This run uses the ASAP7 PDK with modified .lib files. The gates' delay, capacitance and power values were changed, so the results differ from those of the original ASAP7. The other PDK files (.lef, .gds, wire RC) are unchanged.

[config.mk]
export PLATFORM = asap7
export DESIGN_NAME = seg7_scan
export DESIGN_NICKNAME = d
export VERILOG_FILES = /design/src/rtl/seg7_scan_pkg.sv /design/src/rtl/seg7_dec.sv /design/src/rtl/seg7_scan.sv
export SDC_FILE = /design/constraint.sdc
export NUM_CORES = 1
export LEC_CHECK = 0
export BC_NLDM_LIB_FILES = /design/modified/asap7sc7p5t_AO_RVT_FF_nldm_211120.lib /design/modified/asap7sc7p5t_INVBUF_RVT_FF_nldm_220122.lib /design/modified/asap7sc7p5t_OA_RVT_FF_nldm_211120.lib /design/modified/asap7sc7p5t_SIMPLE_RVT_FF_nldm_211120.lib /design/modified/asap7sc7p5t_SEQ_RVT_FF_nldm_220123.lib
export BUFFER_PORTS_ARGS = -buffer_cell BUFx2_ASAP7_75t_R
export CORE_UTILIZATION = 62
export CORNER = BC
export DETAILED_ROUTE_END_ITERATION = 8
export PLACE_DENSITY_LB_ADDON = 0.08
export SYNTH_ARGS = -nofsm -noshare
export SYNTH_HDL_FRONTEND = slang
export SYNTH_SLANG_ARGS = --single-unit
[constraint.sdc]
# times in ps, capacitances in fF
create_clock -name clk -period 500 [get_ports clk]
set_input_delay 125 -clock clk [delete_from_list [all_inputs] [get_ports clk]]
set_output_delay 125 -clock clk [all_outputs]
set_load 2 [all_outputs]
[src/rtl/seg7_scan_pkg.sv]
// Shared constants for the two-digit 7-segment scan display:
// active-low segment encodings and the digit-enable patterns.
package seg7_scan_pkg;

   // Active-low segment patterns for digits 0..9, bit order {g,f,e,d,c,b,a}
   localparam logic [6:0] SEG_LUT [10] = '{
      7'h40, 7'h79, 7'h24, 7'h30, 7'h19,
      7'h12, 7'h02, 7'h78, 7'h00, 7'h10
   };

   // All segments dark
   localparam logic [6:0] SEG_BLANK = 7'h7F;

   // Active-low digit enables: an[0] = units, an[1] = tens
   localparam logic [1:0] AN_UNITS = 2'b10;
   localparam logic [1:0] AN_TENS  = 2'b01;
   localparam logic [1:0] AN_OFF   = 2'b11;

endpackage : seg7_scan_pkg

[src/rtl/seg7_dec.sv]
// Combinational decimal digit to active-low 7-segment pattern.
// Codes 10..15 are not decimal digits and produce a dark digit.
module seg7_dec
   import seg7_scan_pkg::*;
(
   input  logic [3:0] digit_i,
   output logic [6:0] seg_o
);

   // Table lookup for 0..9, blank for anything else
   always_comb begin
      seg_o = SEG_BLANK;
      if (digit_i <= 4'd9) begin
         seg_o = SEG_LUT[digit_i];
      end
   end

endmodule : seg7_dec

[src/rtl/seg7_scan.sv]
// Two-digit multiplexed 7-segment display for a 0..15 count.
// The count is captured once per frame (at the end of the tens slot) so a
// frame never shows two different values; outputs are registered so the
// digit enables never glitch between slots.
module seg7_scan
   import seg7_scan_pkg::*;
#(
   parameter int unsigned DIV      = 50000,
   parameter bit          BLANK_LZ = 1'b1
)
(
   input  logic       clk,
   input  logic       rs,
   input  logic [3:0] q,
   output logic [6:0] seg,
   output logic [1:0] an
);

   localparam int unsigned      PRE_W    = (DIV > 1) ? $clog2(DIV) : 1;
   localparam logic [PRE_W-1:0] PRE_LAST = PRE_W'(DIV - 1);

   logic [PRE_W-1:0] pre_q, pre_d;
   logic             sel_q, sel_d;
   logic [3:0]       cap_q, cap_d;
   logic [6:0]       seg_q, seg_d;
   logic [1:0]       an_q,  an_d;

   logic             wrap;
   logic             tens;
   logic [3:0]       units;
   logic [6:0]       units_seg;

   // Prescaler wrap, slot toggle and once-per-frame capture of the count
   always_comb begin
      wrap  = (pre_q == PRE_LAST);
      pre_d = wrap ? '0 : pre_q + PRE_W'(1);
      sel_d = wrap ? ~sel_q : sel_q;
      cap_d = (wrap && sel_q) ? q : cap_q;
   end

   // Decimal split of the captured value (0..15 -> tens 0/1, units 0..9)
   always_comb begin
      tens  = (cap_q >= 4'd10);
      units = tens ? (cap_q - 4'd10) : cap_q;
   end

   seg7_dec u_dec (
      .digit_i (units),
      .seg_o   (units_seg)
   );

   // Next digit enable / segment pattern for the slot currently selected
   always_comb begin
      an_d  = AN_UNITS;
      seg_d = units_seg;
      if (sel_q) begin
         if (tens) begin
            an_d  = AN_TENS;
            seg_d = SEG_LUT[1];
         end else if (BLANK_LZ) begin
            an_d  = AN_OFF;
            seg_d = SEG_BLANK;
         end else begin
            an_d  = AN_TENS;
            seg_d = SEG_LUT[0];
         end
      end
   end

   // State and output registers; reset restarts the frame dark, showing 0 next
   always_ff @(posedge clk) begin
      if (rs) begin
         pre_q <= '0;
         sel_q <= 1'b0;
         cap_q <= 4'd0;
         an_q  <= AN_OFF;
         seg_q <= SEG_BLANK;
      end else begin
         pre_q <= pre_d;
         sel_q <= sel_d;
         cap_q <= cap_d;
         an_q  <= an_d;
         seg_q <= seg_d;
      end
   end

   assign seg = seg_q;
   assign an  = an_q;

endmodule : seg7_scan

[asap7_excerpts/config.mk]
# Some lines of asap7/config.mk
# The design's config.mk overrides what is set with ?=.
export DONT_USE_CELLS          = *x1p*_ASAP7* *xp*_ASAP7*
export DONT_USE_CELLS          += SDF* ICG*
export PLACE_DENSITY ?= 0.60
export MIN_ROUTING_LAYER       ?= M2
export MIN_CLK_ROUTING_LAYER   ?= M4
export MAX_ROUTING_LAYER       ?= M7
[asap7_excerpts/tech.lef]
# Some lines of asap7/lef/asap7_tech_1x_201209.lef
LAYER M2
  TYPE ROUTING ;
  DIRECTION HORIZONTAL ;
  WIDTH 0.018 ;
  PITCH 0.045 0.036 ;
END M2
LAYER M3
  TYPE ROUTING ;
  DIRECTION VERTICAL ;
  PITCH 0.036 ;
  WIDTH 0.018 ;
END M3
LAYER M4
  TYPE ROUTING ;
  DIRECTION HORIZONTAL ;
  PITCH 0.048 ;
  WIDTH 0.024 ;
END M4
LAYER M5
  TYPE ROUTING ;
  DIRECTION VERTICAL ;
  PITCH 0.048 ;
  WIDTH 0.024 ;
END M5
LAYER M6
  TYPE ROUTING ;
  DIRECTION HORIZONTAL ;
  PITCH 0.064 ;
  WIDTH 0.032 ;
END M6
LAYER M7
  TYPE ROUTING ;
  DIRECTION VERTICAL ;
  PITCH 0.064 ;
  WIDTH 0.032 ;
  TYPE ROUTING ;
  DIRECTION VERTICAL ;
END M7
# Some lines of asap7/lef/asap7sc7p5t_28_R_1x_220121a.lef
SITE asap7sc7p5t
  CLASS CORE ;
  SIZE 0.054 BY 0.270 ;
END asap7sc7p5t
[asap7_excerpts/setRC.tcl]
# Some lines of asap7/setRC.tcl
# Resistance in kohm and capacitance in fF, per um of wire. Final timing uses extracted values instead.
set_layer_rc -layer M2 -resistance 4.62311E-02 -capacitance 1.84542E-01
set_layer_rc -layer M3 -resistance 3.63251E-02 -capacitance 1.53955E-01
set_layer_rc -layer M4 -resistance 2.03083E-02 -capacitance 1.89434E-01
set_layer_rc -layer M5 -resistance 1.93005E-02 -capacitance 1.71593E-01
set_layer_rc -layer M6 -resistance 1.18619E-02 -capacitance 1.76146E-01
set_layer_rc -layer M7 -resistance 1.25311E-02 -capacitance 1.47030E-01
set_wire_rc -signal -resistance 3.23151E-02 -capacitance 1.73323E-01
set_wire_rc -clock -resistance 5.13971E-02 -capacitance 1.44549E-01
[asap7_excerpts/modified/cells.lib]
/* modified .lib: these are not the original PDK's values */
/* An excerpt, not the whole library; the values are the modified ones that the flow read. Cells:
   for some kinds of gate, the type with the most instances after synthesis (run 1). It also covers
   part of the worst setup path after layout (run 1). Delay tables are given for some arcs of that
   path, cut to the rows and columns near its slews and loads. The other tables are samples, cut to
   their first index points. Units and nominal conditions, the same in each file, are given once.
   Other cells, attributes and tables are omitted. */
/* /design/modified/asap7sc7p5t_AO_RVT_FF_nldm_211120.lib (modified) */
library (asap7sc7p5t_AO_RVT_FF_nldm_211120) {
  delay_model : table_lookup;
  capacitive_load_unit (1,ff);
  leakage_power_unit : "1pW";
  time_unit : "1ps";
  voltage_unit : "1V";
  nom_voltage : 0.77;
  lu_table_template (delay_template_7x7_x1) {
    variable_1 : input_net_transition;
    variable_2 : total_output_net_capacitance;
  }
  cell (AO21x1_ASAP7_75t_R) {
    area : 0.08748;
    leakage_power () {
      value : 38.5471;
    }
    pin (Y) {
      direction : output;
      function : "(A1 * A2) + (B)";
      max_capacitance : 46.08;
      timing () {
        related_pin : "A1";
        timing_sense : positive_unate;
        timing_type : combinational;
        cell_rise (delay_template_7x7_x1) {
          index_1 ("5, 10, 20");
          index_2 ("0.72, 1.44");
          values ( \
            "11.9363, 14.1383", \
            "12.7862, 14.9918", \
            "14.1934, 16.4394" \
          );
        }
      }
    }
    pin (A1) {
      direction : input;
      capacitance : 0.79981;
      rise_capacitance : 0.79981;
      fall_capacitance : 0.78896;
    }
    pin (A2) {
      direction : input;
      capacitance : 0.818083;
      rise_capacitance : 0.818083;
      fall_capacitance : 0.817861;
    }
    pin (B) {
      direction : input;
      capacitance : 0.818457;
      rise_capacitance : 0.808595;
      fall_capacitance : 0.818457;
    }
  }
}
/* /design/modified/asap7sc7p5t_INVBUF_RVT_FF_nldm_220122.lib (modified) */
library (asap7sc7p5t_INVBUF_RVT_FF_nldm_211120) {
  lu_table_template (delay_template_7x7_x1) {
    variable_1 : input_net_transition;
    variable_2 : total_output_net_capacitance;
  }
  power_lut_template (power_template_7x7_x1) {
    variable_1 : input_transition_time;
    variable_2 : total_output_net_capacitance;
  }
  cell (BUFx2_ASAP7_75t_R) {
    area : 0.0729;
    leakage_power () {
      value : 45.2289;
    }
    pin (Y) {
      direction : output;
      function : "A";
      max_capacitance : 92.16;
      timing () {
        related_pin : "A";
        timing_sense : positive_unate;
        timing_type : combinational;
        cell_fall (delay_template_7x7_x1) {
          index_1 ("5, 10");
          index_2 ("1.44, 2.88, 5.76");
          values ( \
            "11.2519, 13.1086, 16.3136", \
            "12.6277, 14.4859, 17.6663" \
          );
        }
      }
    }
    pin (A) {
      direction : input;
      capacitance : 0.802088;
      rise_capacitance : 0.802088;
      fall_capacitance : 0.801621;
    }
  }
  cell (INVx1_ASAP7_75t_R) {
    area : 0.04374;
    leakage_power () {
      value : 24.7883;
    }
    pin (Y) {
      direction : output;
      function : "!A";
      max_capacitance : 46.08;
      timing () {
        related_pin : "A";
        timing_sense : negative_unate;
        timing_type : combinational;
        cell_fall (delay_template_7x7_x1) {
          index_1 ("10, 20");
          index_2 ("0.72, 1.44");
          values ( \
            "6.26506, 8.41291", \
            "7.88788, 10.7698" \
          );
        }
      }
      internal_power () {
        related_pin : "A";
        rise_power (power_template_7x7_x1) {
          index_1 ("5, 10");
          index_2 ("0.72, 1.44, 2.88");
          values ( \
            "0.173287, 0.178469, 0.182722", \
            "0.166845, 0.169964, 0.173121" \
          );
        }
      }
    }
    pin (A) {
      direction : input;
      capacitance : 0.724739;
      rise_capacitance : 0.724699;
      fall_capacitance : 0.724739;
    }
  }
}
/* /design/modified/asap7sc7p5t_OA_RVT_FF_nldm_211120.lib (modified) */
library (asap7sc7p5t_OA_RVT_FF_nldm_211120) {
  lu_table_template (delay_template_7x7_x1) {
    variable_1 : input_net_transition;
    variable_2 : total_output_net_capacitance;
  }
  power_lut_template (power_template_7x7_x1) {
    variable_1 : input_transition_time;
    variable_2 : total_output_net_capacitance;
  }
  cell (OAI21x1_ASAP7_75t_R) {
    area : 0.11664;
    leakage_power () {
      value : 32.9669;
    }
    pin (Y) {
      direction : output;
      function : "(!A1 * !A2) + (!B)";
      max_capacitance : 46.08;
      timing () {
        related_pin : "A1";
        timing_sense : negative_unate;
        timing_type : combinational;
        cell_rise (delay_template_7x7_x1) {
          index_1 ("5, 10, 20");
          index_2 ("0.72, 1.44");
          values ( \
            "6.09928, 7.63203", \
            "7.30362, 8.81232", \
            "9.31352, 11.1796" \
          );
        }
      }
      internal_power () {
        related_pin : "B";
        when : "(!A1 * A2)";
        rise_power (power_template_7x7_x1) {
          index_1 ("5, 10");
          index_2 ("0.72, 1.44, 2.88");
          values ( \
            "0.681463, 0.69464, 0.712967", \
            "0.665676, 0.673628, 0.690428" \
          );
        }
      }
    }
    pin (A1) {
      direction : input;
      capacitance : 1.33835;
      rise_capacitance : 1.33835;
      fall_capacitance : 1.32291;
    }
    pin (A2) {
      direction : input;
      capacitance : 1.16523;
      rise_capacitance : 1.16382;
      fall_capacitance : 1.16523;
    }
    pin (B) {
      direction : input;
      capacitance : 1.4892;
      rise_capacitance : 1.48853;
      fall_capacitance : 1.4892;
    }
  }
}
/* /design/modified/asap7sc7p5t_SIMPLE_RVT_FF_nldm_211120.lib (modified) */
library (asap7sc7p5t_SIMPLE_RVT_FF_nldm_250407) {
  lu_table_template (delay_template_7x7) {
    variable_1 : input_net_transition;
    variable_2 : total_output_net_capacitance;
  }
  cell (AND3x1_ASAP7_75t_R) {
    area : 0.08748;
    cell_leakage_power : 36.1101;
    leakage_power () {
      value : 36.1101;
    }
    pin (Y) {
      direction : output;
      function : "(A * B * C)";
      max_capacitance : 46.08;
      timing () {
        related_pin : "A";
        timing_sense : positive_unate;
        timing_type : combinational;
        cell_rise (delay_template_7x7) {
          index_1 ("5, 10, 20");
          index_2 ("0.72, 1.44, 2.88");
          values ( \
            "15.8741, 18.454, 22.8594", \
            "17.1396, 19.7052, 24.1037", \
            "19.6481, 22.2272, 26.6396" \
          );
        }
      }
    }
    pin (A) {
      direction : input;
      capacitance : 0.679455;
      rise_capacitance : 0.678519;
      fall_capacitance : 0.679455;
    }
    pin (B) {
      direction : input;
      capacitance : 0.636945;
      rise_capacitance : 0.636945;
      fall_capacitance : 0.625327;
    }
    pin (C) {
      direction : input;
      capacitance : 0.671234;
      rise_capacitance : 0.671234;
      fall_capacitance : 0.658817;
    }
  }
  cell (MAJx2_ASAP7_75t_R) {
    area : 0.13122;
    cell_leakage_power : 103.259;
    leakage_power () {
      value : 103.259;
    }
    pin (Y) {
      direction : output;
      function : "(A * B) + (A * C) + (B * C)";
      max_capacitance : 92.16;
      timing () {
        related_pin : "A";
        timing_sense : positive_unate;
        timing_type : combinational;
        cell_rise (delay_template_7x7) {
          index_1 ("5, 10");
          index_2 ("1.44, 2.88, 5.76");
          values ( \
            "22.6068, 26.1044, 32.0877", \
            "24.5716, 28.0638, 34.0326" \
          );
        }
      }
    }
    pin (A) {
      direction : input;
      capacitance : 0.673291;
      rise_capacitance : 0.673291;
      fall_capacitance : 0.672979;
    }
    pin (B) {
      direction : input;
      capacitance : 1.27571;
      rise_capacitance : 1.26444;
      fall_capacitance : 1.27571;
    }
    pin (C) {
      direction : input;
      capacitance : 1.0986;
      rise_capacitance : 1.096;
      fall_capacitance : 1.0986;
    }
  }
  cell (NAND2x1_ASAP7_75t_R) {
    area : 0.08748;
    cell_leakage_power : 47.4648;
    leakage_power () {
      value : 47.4648;
    }
    pin (Y) {
      direction : output;
      function : "(!A) + (!B)";
      max_capacitance : 46.08;
      timing () {
        related_pin : "A";
        timing_sense : negative_unate;
        timing_type : combinational;
        cell_rise (delay_template_7x7) {
          index_1 ("5, 10");
          index_2 ("0.72, 1.44, 2.88");
          values ( \
            "7.44474, 9.36691, 13.1033", \
            "9.01822, 10.9519, 14.7137" \
          );
        }
      }
    }
    pin (A) {
      direction : input;
      capacitance : 1.21925;
      rise_capacitance : 1.21925;
      fall_capacitance : 1.1812;
    }
    pin (B) {
      direction : input;
      capacitance : 1.22102;
      rise_capacitance : 1.2192;
      fall_capacitance : 1.22102;
    }
  }
  cell (NOR3x1_ASAP7_75t_R) {
    area : 0.16038;
    cell_leakage_power : 28.6072;
    leakage_power () {
      value : 28.6072;
    }
    pin (Y) {
      direction : output;
      function : "(!A * !B * !C)";
      max_capacitance : 46.08;
      timing () {
        related_pin : "A";
        timing_sense : negative_unate;
        timing_type : combinational;
        cell_rise (delay_template_7x7) {
          index_1 ("5, 10");
          index_2 ("0.72, 1.44, 2.88");
          values ( \
            "5.37026, 7.02255, 10.199", \
            "6.46095, 8.13538, 11.3208" \
          );
        }
      }
    }
    pin (A) {
      direction : input;
      capacitance : 1.46393;
      rise_capacitance : 1.46393;
      fall_capacitance : 1.45913;
    }
    pin (B) {
      direction : input;
      capacitance : 1.42442;
      rise_capacitance : 1.37416;
      fall_capacitance : 1.42442;
    }
    pin (C) {
      direction : input;
      capacitance : 1.38434;
      rise_capacitance : 1.32862;
      fall_capacitance : 1.38434;
    }
  }
  cell (OR5x1_ASAP7_75t_R) {
    area : 0.11664;
    cell_leakage_power : 45.3764;
    leakage_power () {
      value : 45.3764;
    }
    pin (Y) {
      direction : output;
      function : "(A) + (B) + (C) + (D) + (E)";
      max_capacitance : 46.08;
      timing () {
        related_pin : "A";
        timing_sense : positive_unate;
        timing_type : combinational;
        cell_rise (delay_template_7x7) {
          index_1 ("5, 10, 20");
          index_2 ("0.72, 1.44, 2.88");
          values ( \
            "9.6032, 11.319, 14.4326", \
            "10.8201, 12.5356, 15.6567", \
            "12.833, 14.567, 17.7005" \
          );
        }
      }
    }
    pin (A) {
      direction : input;
      capacitance : 0.663788;
      rise_capacitance : 0.663788;
      fall_capacitance : 0.66156;
    }
    pin (B) {
      direction : input;
      capacitance : 0.611299;
      rise_capacitance : 0.597968;
      fall_capacitance : 0.611299;
    }
    pin (C) {
      direction : input;
      capacitance : 0.608955;
      rise_capacitance : 0.594977;
      fall_capacitance : 0.608955;
    }
    pin (D) {
      direction : input;
      capacitance : 0.60943;
      rise_capacitance : 0.594366;
      fall_capacitance : 0.60943;
    }
    pin (E) {
      direction : input;
      capacitance : 0.657129;
      rise_capacitance : 0.641106;
      fall_capacitance : 0.657129;
    }
  }
  cell (XOR2x2_ASAP7_75t_R) {
    area : 0.16038;
    cell_leakage_power : 83.5916;
    leakage_power () {
      value : 83.5916;
    }
    pin (Y) {
      direction : output;
      function : "(A * !B) + (!A * B)";
      max_capacitance : 92.16;
      timing () {
        related_pin : "A";
        timing_sense : non_unate;
        timing_type : combinational;
        cell_rise (delay_template_7x7) {
          index_1 ("5, 10, 20");
          index_2 ("1.44, 2.88, 5.76");
          values ( \
            "21.1238, 23.4879, 27.5124", \
            "22.4656, 24.8335, 28.8571", \
            "24.7992, 27.1691, 31.1953" \
          );
        }
      }
    }
    pin (A) {
      direction : input;
      capacitance : 0.985868;
      rise_capacitance : 0.909532;
      fall_capacitance : 0.985868;
    }
    pin (B) {
      direction : input;
      capacitance : 1.07092;
      rise_capacitance : 1.07092;
      fall_capacitance : 1.06445;
    }
  }
}
/* /design/modified/asap7sc7p5t_SEQ_RVT_FF_nldm_220123.lib (modified) */
library (asap7sc7p5t_SEQ_RVT_FF_nldm_220123) {
  lu_table_template (delay_template_7x7) {
    variable_1 : input_net_transition;
    variable_2 : total_output_net_capacitance;
  }
  power_lut_template (passive_power_template_7x1) {
    variable_1 : input_transition_time;
  }
  cell (DFFHQNx1_ASAP7_75t_R) {
    area : 0.2916;
    leakage_power () {
      value : 99.4607;
    }
    pin (QN) {
      direction : output;
      function : "IQN";
      max_capacitance : 46.08;
      timing () {
        related_pin : "CLK";
        timing_sense : non_unate;
        timing_type : rising_edge;
        cell_rise (delay_template_7x7) {
          index_1 ("10, 20, 40");
          index_2 ("0.72, 1.44");
          values ( \
            "50.1655, 54.8394", \
            "53.8062, 58.5395", \
            "59.0684, 63.8104" \
          );
        }
      }
    }
    pin (CLK) {
      direction : input;
      capacitance : 0.626412;
      rise_capacitance : 0.620939;
      fall_capacitance : 0.626412;
      internal_power () {
        when : "(!D * !QN)";
        fall_power (passive_power_template_7x1) {
          index_1 ("5, 10, 20");
          values ( \
            "0.759136, 0.753008, 0.747554" \
          );
        }
      }
    }
    pin (D) {
      direction : input;
      capacitance : 0.74562;
      rise_capacitance : 0.74562;
      fall_capacitance : 0.743107;
    }
    ff (IQN,IQNN) {
      clocked_on : "CLK";
      next_state : "!D";
    }
  }
}
The following results are with the modified .lib, not the original.
# ---- The excerpt's cells in the synthesized netlist (run 1)
# cell count area_um2
set synth_cells_by_type {}
lappend synth_cells_by_type {DFFHQNx1 30 8.748}
lappend synth_cells_by_type {INVx1 26 1.137}
lappend synth_cells_by_type {AND3x1 13 1.137}
lappend synth_cells_by_type {OAI21x1 12 1.400}
lappend synth_cells_by_type {OR5x1 9 1.050}
lappend synth_cells_by_type {NAND2x1 9 0.787}
lappend synth_cells_by_type {XOR2x2 6 0.962}
lappend synth_cells_by_type {AO21x1 6 0.525}
lappend synth_cells_by_type {BUFx2 6 0.437}
lappend synth_cells_by_type {NOR3x1 2 0.321}
lappend synth_cells_by_type {MAJx2 1 0.131}
lappend synth_cells_by_type {{other types (11)} 36 3.674}
lappend synth_cells_by_type {total 156 20.310}

# ---- Worst setup path after layout (run 1), arc by arc
# Loads are pin plus wire capacitance. Wire resistance can move a delay away from a plain table lookup.
dict set report layout_path_start {
  path_kind {reg2out}
  launch_clk_at_ps 32.6
}
# cell pins edges wire_delay_in_ps in_slew_ps fanout load_fF cell_delay_ps
set layout_arcs {}
lappend layout_arcs {DFFHQNx1 {CLK to QN} {rise to rise} 0.0 19.8 1 0.84 54.5}
lappend layout_arcs {INVx1 {A to Y} {rise to fall} 0.1 18.6 1 0.83 8.1}
lappend layout_arcs {BUFx2 {A to Y} {fall to fall} 0.0 9.3 1 2.13 13.2}
dict set report layout_path_end {
  t_arrival_ps 108.6
  t_required_ps 375.0
  path_slack_ps 266.4
}

The following results are with the modified .lib, not the original.
==> flow_metrics.env, run 1 <==
export IMPL_dieArea_um2=59.64
export IMPL_max_clock_path_buffers=2
export IMPL_crit_required_ps=375
export IMPL_start_util_pct=66.33
export IMPL_netlist_area_leader_share_pct=43.07
export IMPL_syn_area_um2=20.31
export IMPL_worst_slew_pin_slew_ps=99.19
export IMPL_hold_viol_final=0
export IMPL_critPathKind="flop to primary output"
export IMPL_portBuffers=14
export IMPL_timing_hold_ws_ps=59.97
export IMPL_vdd_drop_max_mv=4.475
export IMPL_cts_resized=0
export IMPL_cts_buffers_inserted=5
export IMPL_slew_limit_headroom_pct=69.00
export IMPL_ctsRootBufferMaster="BUFx2"
export IMPL_yosysMostFrequentCell="DFFHQNx1"
export IMPL_maxSlewViolCount=0
export IMPL_drtIter0Drc=36
export IMPL_min_period_ps=233.6
export IMPL_async_reset_ff_share_pct=0
export IMPL_synth_area_leaders="DFFHQNx1, OAI21x1, AND3x1"
export IMPL_clkTransAtPathRegs_ps=20
export IMPL_finalSetupViolations=0
export IMPL_ys_seq_area_share_pct=43.07
export IMPL_ys_ff_latch=30
export IMPL_insertion_delay_ps=33
export IMPL_ys_types=22
export IMPL_fin_tns_setup_ps=0
export IMPL_die_y_um=7.723
export IMPL_yosys_warnings=1
export IMPL_ff_latch_area_um2=8.748
export IMPL_clock_sinks=30
export IMPL_power_leakage_uw=0.008050
export IMPL_end_kind="primary output"
export IMPL_grt_remaining_overflow=0
export IMPL_gp_congestion=0.4968
export IMPL_multi_input_area_um2=9.842
export IMPL_netlist_top_cells_count="DFFHQNx1, INVx1, AND3x1"
export IMPL_synth_top_area_cell="DFFHQNx1"
export IMPL_area_delta_synth_final_pct=12.28
export IMPL_track_usage_pct=6.617
export IMPL_wire_per_inst_um=1.389
export IMPL_vias_per_cell=6.190
export IMPL_grt_first_pass_wirelength_um=510
export IMPL_hold_buffers=0
export IMPL_status="finished clean"
export IMPL_clock_skew_ps=2.668
export IMPL_ios=15
export IMPL_m2_length_um=120
export IMPL_grt_setup_unrepaired="false"
export IMPL_n_antenna_cell=0
export IMPL_power_total_uw=182.5
export IMPL_startpoint_type="flop"
export IMPL_htree_num_levels=2
export IMPL_r2r_setup_slack_ps=287
export IMPL_avgSynthCellArea_um2=0.1302
export IMPL_vias=1306
export IMPL_powerDensity_nw_per_um2=8004
export IMPL_postCtsSetupBuffers=0
export IMPL_period_share_pct=46.72
export IMPL_wl_um=293
export IMPL_grt_max_degree=14
export IMPL_nets=176
export IMPL_tritoncts="built"
export IMPL_drc=0
export IMPL_max_cap_viol_count=0
export IMPL_timing_fmax_mhz=4280
export IMPL_cp_arrival_ps=109
export IMPL_syn_nets=162
export IMPL_syn_inst=156
export IMPL_drive_gt1_share_pct=28.65
export IMPL_die_width_um=7.723
export IMPL_synth_ff_type="DFFHQNx1"
export IMPL_path_max_fanout=1
export IMPL_wl_m4_um=28
export IMPL_antenna_left=0
export IMPL_n_fill_cell=173
export IMPL_grt_pass1_vias=1221
export IMPL_firstDrtPassIters=2
export IMPL_dpl_hpwl_um=217.6
export IMPL_hp_class="flop to flop"
export IMPL_core_area_um2=30.62
export IMPL_row_count=20
export IMPL_m3_length_um=135
power breakdown:
part           internal [uW]  leakage (uW)  switching (uW)
combinational           5.17       0.00456            4.55
clock                   40.3      0.000351            36.1
sequential              94.7       0.00314            1.67
total                    140       0.00805            42.3
critical path, stage by stage, from the launching register on:
cell      delay, ps
DFFHQNx1         54
INVx1             8
BUFx2            13
logic make-up (layout without fill, tap and decap cells):
family	count (synthesis)	count (layout)	share of synthesized area, %
AOI/OAI and AO/OA	26	26	14.36
xor gates and xnor gates	7	7	5.528
adders and majority gates	1	1	0.6461
buffers and inverters	33	48	8.471
DFF	30	30	43.07
and+or+nand+nor	59	59	27.93
cell usage in the layout, fill, tap and decap left out, drive strengths merged:
master,Yosys,final
OA211,3,3
BUF,7,22
AND2,6,6
NOR3,2,2
AO21,6,6
XOR2,6,6
OR2,7,7
AO221,3,3
XNOR2,1,1
OAI21,12,12
DFFHQN,30,30
NOR2,2,2
OR5,10,10
OR4,4,4
OR3,6,6
INV,26,26
OA21,2,2
AND3,13,13
MAJ,1,1
NAND2,9,9
layout make-up:
cell class,count,area share (%)
Multi-Input combinational cell,93,43.16
Sequential cell,30,38.36
Tap cell,40,5.115
Inverter,26,4.987
Timing Repair Buffer,14,4.476
Clock buffer,8,3.900
routing by layer:
layer,vias to the layer above,part of all wire [%],global-route usage [%]
M1,557,-,-
M4,11,9.6,3.434
M5,0,3.1,2.647
M3,63,46,11.50
M7,-,0,0
M2,675,41,15.27
M6,0,0,0
stage by stage:
stage                     instance area [um2]  utilization (%)  worst slack, ps  instances
after floorplan                         20.31                -            278.9        156
after global placement                  21.91            71.57            242.7        203
after detailed placement                21.91            71.57            240.1        203
after CTS                               22.80            74.48            265.8        211
after global routing                    22.80            74.48            261.6        211
final                                   22.80            74.48            266.4        211
state kept, by name (all words and copies together), names as in the netlist:
name and count:
an 2, seg 7, pre_q 16, cap_q 4
sel_q 1
worst paths after layout:
| path | start | end | depth (start not counted) |
|---|---|---|---|
| setup / recovery | seg[1] | seg[1] | 2 |
| hold / removal | pre_q[14] | pre_q[14] | 2 |
| setup reg to reg | pre_q[0] | pre_q[8] | 4 |
| hold reg to reg | pre_q[14] | pre_q[14] | 2 |
(Power assumes the default switching activity.)
==> inputs of run 2 (changes only) <==
--- a/config.mk
+++ b/config.mk
@@ -5,9 +5,10 @@
 export SDC_FILE = /design/constraint.sdc
 export NUM_CORES = 1
 export LEC_CHECK = 0
+export ABC_AREA = 1
 export BC_NLDM_LIB_FILES = /design/modified/asap7sc7p5t_AO_RVT_FF_nldm_211120.lib /design/modified/asap7sc7p5t_INVBUF_RVT_FF_nldm_220122.lib /design/modified/asap7sc7p5t_OA_RVT_FF_nldm_211120.lib /design/modified/asap7sc7p5t_SIMPLE_RVT_FF_nldm_211120.lib /design/modified/asap7sc7p5t_SEQ_RVT_FF_nldm_220123.lib
 export BUFFER_PORTS_ARGS = -buffer_cell BUFx2_ASAP7_75t_R
-export CORE_UTILIZATION = 62
+export CORE_UTILIZATION = 59
 export CORNER = BC
 export DETAILED_ROUTE_END_ITERATION = 8
 export PLACE_DENSITY_LB_ADDON = 0.08
==> constraint.sdc (replaced) <==
# times in ps, capacitances in fF
create_clock -name clk -period 220 [get_ports clk]
set_input_delay 55 -clock clk [delete_from_list [all_inputs] [get_ports clk]]
set_output_delay 55 -clock clk [all_outputs]
set_load 2 [all_outputs]
The following results are with the modified .lib, not the original.
==> flow_metrics.env, run 2 <==
export IMPL_ctsRootBufferMaster="BUFx2"
export IMPL_syn_area_um2=24.54
export IMPL_finalSetupViolations=0
export IMPL_grt_max_degree=16
export IMPL_antenna_left=0
export IMPL_clkTransAtPathRegs_ps=22
export IMPL_ys_seq_area_share_pct=35.65
export IMPL_cts_buffers_inserted=5
export IMPL_final_common_cell="DFFHQNx1"
export IMPL_firstDrtPassIters=2
export IMPL_timing_fmax_mhz=5203
export IMPL_vias_per_cell=5.430
export IMPL_row_count=23
export IMPL_period_share_pct=87.36
export IMPL_clock_skew_ps=3.027
export IMPL_netlist_area_leader_share_pct=35.65
export IMPL_grt_pass1_vias=1398
export IMPL_avgSynthCellArea_um2=0.1356
export IMPL_syn_nets=187
export IMPL_drc=0
export IMPL_n_antenna_cell=0
export IMPL_ios=15
export IMPL_gp_congestion=0.4628
export IMPL_yosysMostFrequentCell="DFFHQNx1"
export IMPL_n_fill_cell=227
export IMPL_synth_ff_type="DFFHQNx1"
export IMPL_ys_types=23
export IMPL_tritoncts="built"
export IMPL_ys_ff_latch=30
export IMPL_grt_remaining_overflow=0
export IMPL_powerDensity_nw_per_um2=14050
export IMPL_cp_arrival_ps=216
export IMPL_crit_required_ps=244
export IMPL_path_max_fanout=7
export IMPL_synth_top_area_cell="DFFHQNx1"
export IMPL_postCtsSetupBuffers=0
export IMPL_critPathKind="flop to flop"
export IMPL_area_delta_synth_final_pct=14.08
export IMPL_syn_inst=181
export IMPL_dpl_hpwl_um=260
export IMPL_clock_sinks=30
export IMPL_grt_setup_unrepaired="false"
export IMPL_min_period_ps=192.2
export IMPL_hold_buffers=0
export IMPL_power_leakage_uw=0.009948
export IMPL_largest_reg_flops=16
export IMPL_finish_instance_area_um2=27.99
export IMPL_yosys_warnings=1
export IMPL_place_area_um2=27.28
export IMPL_htree_num_levels=2
export IMPL_layout_common_cells="DFFHQNx1, INVx1, NOR2x1"
export IMPL_wl_um=314
export IMPL_core_area_um2=39.57
export IMPL_dp_cells=248
export IMPL_portBuffers=14
export IMPL_die_width_um=8.449
export IMPL_power_total_uw=393.2
export IMPL_nets=215
export IMPL_grt_first_pass_wirelength_um=556
export IMPL_cts_resized=0
export IMPL_drive_gt1_share_pct=38.10
export IMPL_top_register="pre_q"
export IMPL_vdd_drop_max_mv=4.784
export IMPL_startpoint_type="flop"
export IMPL_final_cells=256
export IMPL_drtIter0Drc=13
export IMPL_maxSlewViolCount=0
export IMPL_max_cap_viol_count=0
export IMPL_async_reset_ff_share_pct=0
export IMPL_netlist_top_cells_count="DFFHQNx1, INVx1, NOR2x1"
export IMPL_slew_limit_headroom_pct=81.02
export IMPL_max_clock_path_buffers=2
export IMPL_insertion_delay_ps=34
export IMPL_end_kind="flop"
export IMPL_fin_tns_setup_ps=0
export IMPL_synth_area_leaders="DFFHQNx1, NOR2x2, NOR3x1"
export IMPL_worst_slew_pin_slew_ps=60.75
export IMPL_vias=1390
export IMPL_track_usage_pct=6.246
export IMPL_start_util_pct=62.01
export IMPL_hp_class="input pin to flop"
export IMPL_wire_per_inst_um=1.227
export IMPL_dieArea_um2=71.39
export IMPL_die_y_um=8.449
export IMPL_status="finished clean"
export IMPL_hold_viol_final=0
==> run 2: cell families (layout without fill, tap and decap cells) <==
group / after synthesis / in the layout / synth area share (%)
AOI/OAI and AO/OA: 25 / 25 / 11.53
xor gates and xnor gates: 8 / 8 / 5.229
buffers and inverters: 33 / 62 / 8.081
DFF: 30 / 30 / 35.65
and+or+nand+nor: 85 / 85 / 39.51
==> run 2: through the flow <==
stage | setup slack (ps) | util (%) | hold WS, ps
2_1_floorplan | 22.35 | - | 49.90
4_1_cts | 29.10 | 70.74 | 25.22
5_1_grt | 21.62 | 70.74 | 24.28
3_5_place_dp | 25.26 | 68.94 | 51.92
3_3_place_gp | 27.45 | 68.94 | 51.76
6_report | 27.81 | 70.74 | 25.27
==> run 2: worst paths after layout <==
kind                                 from         to  slack (ps)  depth (start not counted)
worst max register to register   pre_q[0]  pre_q[14]          28                          6
worst min register to register  pre_q[15]  pre_q[15]          52                          2
worst max-delay path             pre_q[0]  pre_q[14]          28                          6
worst min-delay path                 q[3]   cap_q[3]          25                          3
==> run 2: critical path, stage by stage, from the launching register on <==
cell      delay [ps]
DFFHQNx1          72
NOR2x2            21
NAND2x2           26
NOR3x1            20
NAND2x1           17
INVx1             15
NOR3x2             8
==> run 2: layer usage <==
layer / part of all wire, % / vias to the layer above / global-route usage (%) / routed length [um]
M1: - / 620 / - / -
M2: 42 / 724 / 13.44 / 131
M3: 48 / 32 / 12.04 / 151
M4: 6.7 / 14 / 3.181 / 21
M5: 2.9 / 0 / 1.953 / 9
M6: 0 / 0 / 0 / 0
M7: 0 / - / 0 / 0
==> run 2: layout make-up <==
class	instances	area (um2)	share of cell area (%)
inverter	30	1.429	5.104
clock buffer	6	0.5395	1.927
sequential	30	8.748	31.25
multi-input combinational	118	13.81	49.32
timing repair buffer	24	1.954	6.979
clock inverter	2	0.1750	0.6250
tap	46	1.341	4.792
==> run 2: power by group <==
group	internal, uW	switching, uW
clock	57.3	90.0
sequential	214	2.99
combinational	11.8	16.6
total	284	110
==> inputs of run 3 (changes only) <==
--- a/config.mk
+++ b/config.mk
@@ -8,6 +8,7 @@
 export ABC_AREA = 1
 export BC_NLDM_LIB_FILES = /design/modified/asap7sc7p5t_AO_RVT_FF_nldm_211120.lib /design/modified/asap7sc7p5t_INVBUF_RVT_FF_nldm_220122.lib /design/modified/asap7sc7p5t_OA_RVT_FF_nldm_211120.lib /design/modified/asap7sc7p5t_SIMPLE_RVT_FF_nldm_211120.lib /design/modified/asap7sc7p5t_SEQ_RVT_FF_nldm_220123.lib
 export BUFFER_PORTS_ARGS = -buffer_cell BUFx2_ASAP7_75t_R
+export CORE_ASPECT_RATIO = 0.9
 export CORE_UTILIZATION = 59
 export CORNER = BC
 export DETAILED_ROUTE_END_ITERATION = 8
The following results are with the modified .lib, not the original.
==> flow_metrics.env, run 3 (same netlist as run 2, synthesis figures left out) <==
export IMPL_die_width_um=8.797
export IMPL_gp_congestion=0.4879
export IMPL_insertion_delay_ps=33
export IMPL_path_max_fanout=7
export IMPL_worst_slew_pin_slew_ps=59.53
export IMPL_drc=0
export IMPL_switching_power_uw=101.5
export IMPL_maxSlewViolCount=0
export IMPL_core_area_um2=40.10
export IMPL_antenna_left=0
export IMPL_grt_remaining_overflow=0
export IMPL_htree_num_levels=2
export IMPL_timing_hold_ws_ps=26.27
export IMPL_crit_slowest_cell="DFFHQNx1"
export IMPL_dieArea_um2=71.41
export IMPL_grt_pass1_vias=1286
export IMPL_grt_max_degree=16
export IMPL_n_antenna_cell=0
export IMPL_ctsRootBufferMaster="BUFx2"
export IMPL_p_int_uw=309.0
export IMPL_hold_viol_final=0
export IMPL_track_usage_pct=5.731
export IMPL_critPathKind="flop to flop"
export IMPL_crit_required_ps=242
export IMPL_pwr_share_comb_pct=6.9
export IMPL_dpl_worst_slack_ps=23.43
export IMPL_ios=15
export IMPL_m2_length_um=127
export IMPL_seq_power_share_pct=53.0
export IMPL_startpoint_type="flop"
export IMPL_clock_skew_ps=2.836
export IMPL_top_register="pre_q"
export IMPL_cts_resized=0
export IMPL_min_path_cells=3
export IMPL_drtIter0Drc=40
export IMPL_dp_cells=246
export IMPL_vdd_drop_max_mv=4.045
export IMPL_row_count=22
export IMPL_clkTransAtPathRegs_ps=20
export IMPL_p_sw_share_pct=24.73
export IMPL_p_clk_share_pct=40.1
export IMPL_wl_m4_um=22
export IMPL_final_common_cell="DFFHQNx1"
export IMPL_powerDensity_nw_per_um2=14640
export IMPL_min_period_ps=193.3
export IMPL_wire_per_inst_um=1.161
export IMPL_grt_setup_unrepaired="false"
export IMPL_slew_limit_headroom_pct=81.40
export IMPL_firstDrtPassIters=3
export IMPL_worst_slack_ps=26.73
export IMPL_max_clock_path_buffers=2
export IMPL_cp_arrival_ps=216
export IMPL_hold_buffers=0
export IMPL_reg2regPathDepth=6
export IMPL_m3_length_um=139
export IMPL_area_delta_synth_final_pct=14.26
export IMPL_finalSetupViolations=0
export IMPL_final_cells=254
export IMPL_max_cap_viol_count=0
export IMPL_dpl_hpwl_um=244.9
export IMPL_cts_buffers_inserted=5
export IMPL_tritoncts="built"
export IMPL_vias_per_cell=5.315
export IMPL_nets=215
export IMPL_end_kind="flop"
export IMPL_grt_first_pass_wirelength_um=523
export IMPL_layout_common_cells="DFFHQNx1, INVx1, NOR2x1"
export IMPL_hp_class="input pin to flop"
export IMPL_clock_sinks=30
export IMPL_n_fill_cell=214
export IMPL_wl_um=295
export IMPL_postCtsSetupBuffers=0
export IMPL_status="finished clean"
export IMPL_drive_gt1_share_pct=37.62
export IMPL_period_share_pct=87.85
export IMPL_die_y_um=8.117
export IMPL_largest_reg_flops=16
export IMPL_timing_fmax_mhz=5174
export IMPL_path_cells="NOR2x2 > NAND2x2 > NOR3x1 > NAND2x1 > INVx1 > NOR3x2"
export IMPL_vias=1350
export IMPL_power_leakage_uw=0.009980
export IMPL_portBuffers=14
export IMPL_fin_tns_setup_ps=0
export IMPL_start_util_pct=61.20
export IMPL_cpPeakStageDelay_ps=72
run 3: cell count changes in the layout (fill, tap and decap cells not counted), sizes merged:
| cell | previous run | this run |
|---|---|---|
| BUF | 30 | 31 |
| INV | 32 | 31 |
run 3: path summary, 6_finish.rpt:
| path | start | end | slack [ps] |
|---|---|---|---|
| setup / recovery | pre_q[0] | pre_q[14] | 27 |
| hold / removal | q[3] | cap_q[3] | 26 |
| setup reg to reg | pre_q[0] | pre_q[14] | 27 |
| hold reg to reg | pre_q[15] | pre_q[15] | 52 |
run 3: area by class of cell:
cell class                      count  area, um2  area share, %
Multi-Input combinational cell    118      13.81          49.25
Sequential cell                    30      8.748          31.20
Timing Repair Buffer               24      1.954          6.968
Inverter                           30      1.429          5.096
Tap cell                           44      1.283          4.576
Clock buffer                        7     0.7727          2.756
Clock inverter                      1    0.04374         0.1560
run 3: routing by layer:
layer,track usage [%],part of all wire (%),vias up
M1,-,-,620
M3,10.47,47,38
M2,13.11,43,682
M6,0,0,0
M7,0,0,-
M4,3.009,7.5,10
M5,1.570,2.0,0
run 3: critical path, delay by kind of cell, from the launching register on:
family,cells,cell delay [ps]
buffers and inverters,1,15
DFF,1,72
and+or+nand+nor,5,93
run 3: per-stage QoR:
step	util [%]	cell area, um2	total power (uW)
6_report	69.93	28.04	410.6
5_1_grt	69.93	28.04	420.1
4_1_cts	69.93	28.04	413.8
3_5_place_dp	67.89	27.22	254.3
3_3_place_gp	67.89	27.22	254.0
2_1_floorplan	-	24.54	248.2
run 3: power groups by stage:
stage / clock network (uW) / registers (uW) / logic, uW
after floorplan: 0 / 226 / 22.7
after global placement: 0 / 226 / 28.4
after detailed placement: 0 / 226 / 28.5
after CTS: 168 / 218 / 28.6
after global routing: 173 / 218 / 29.5
final: 165 / 218 / 28.3
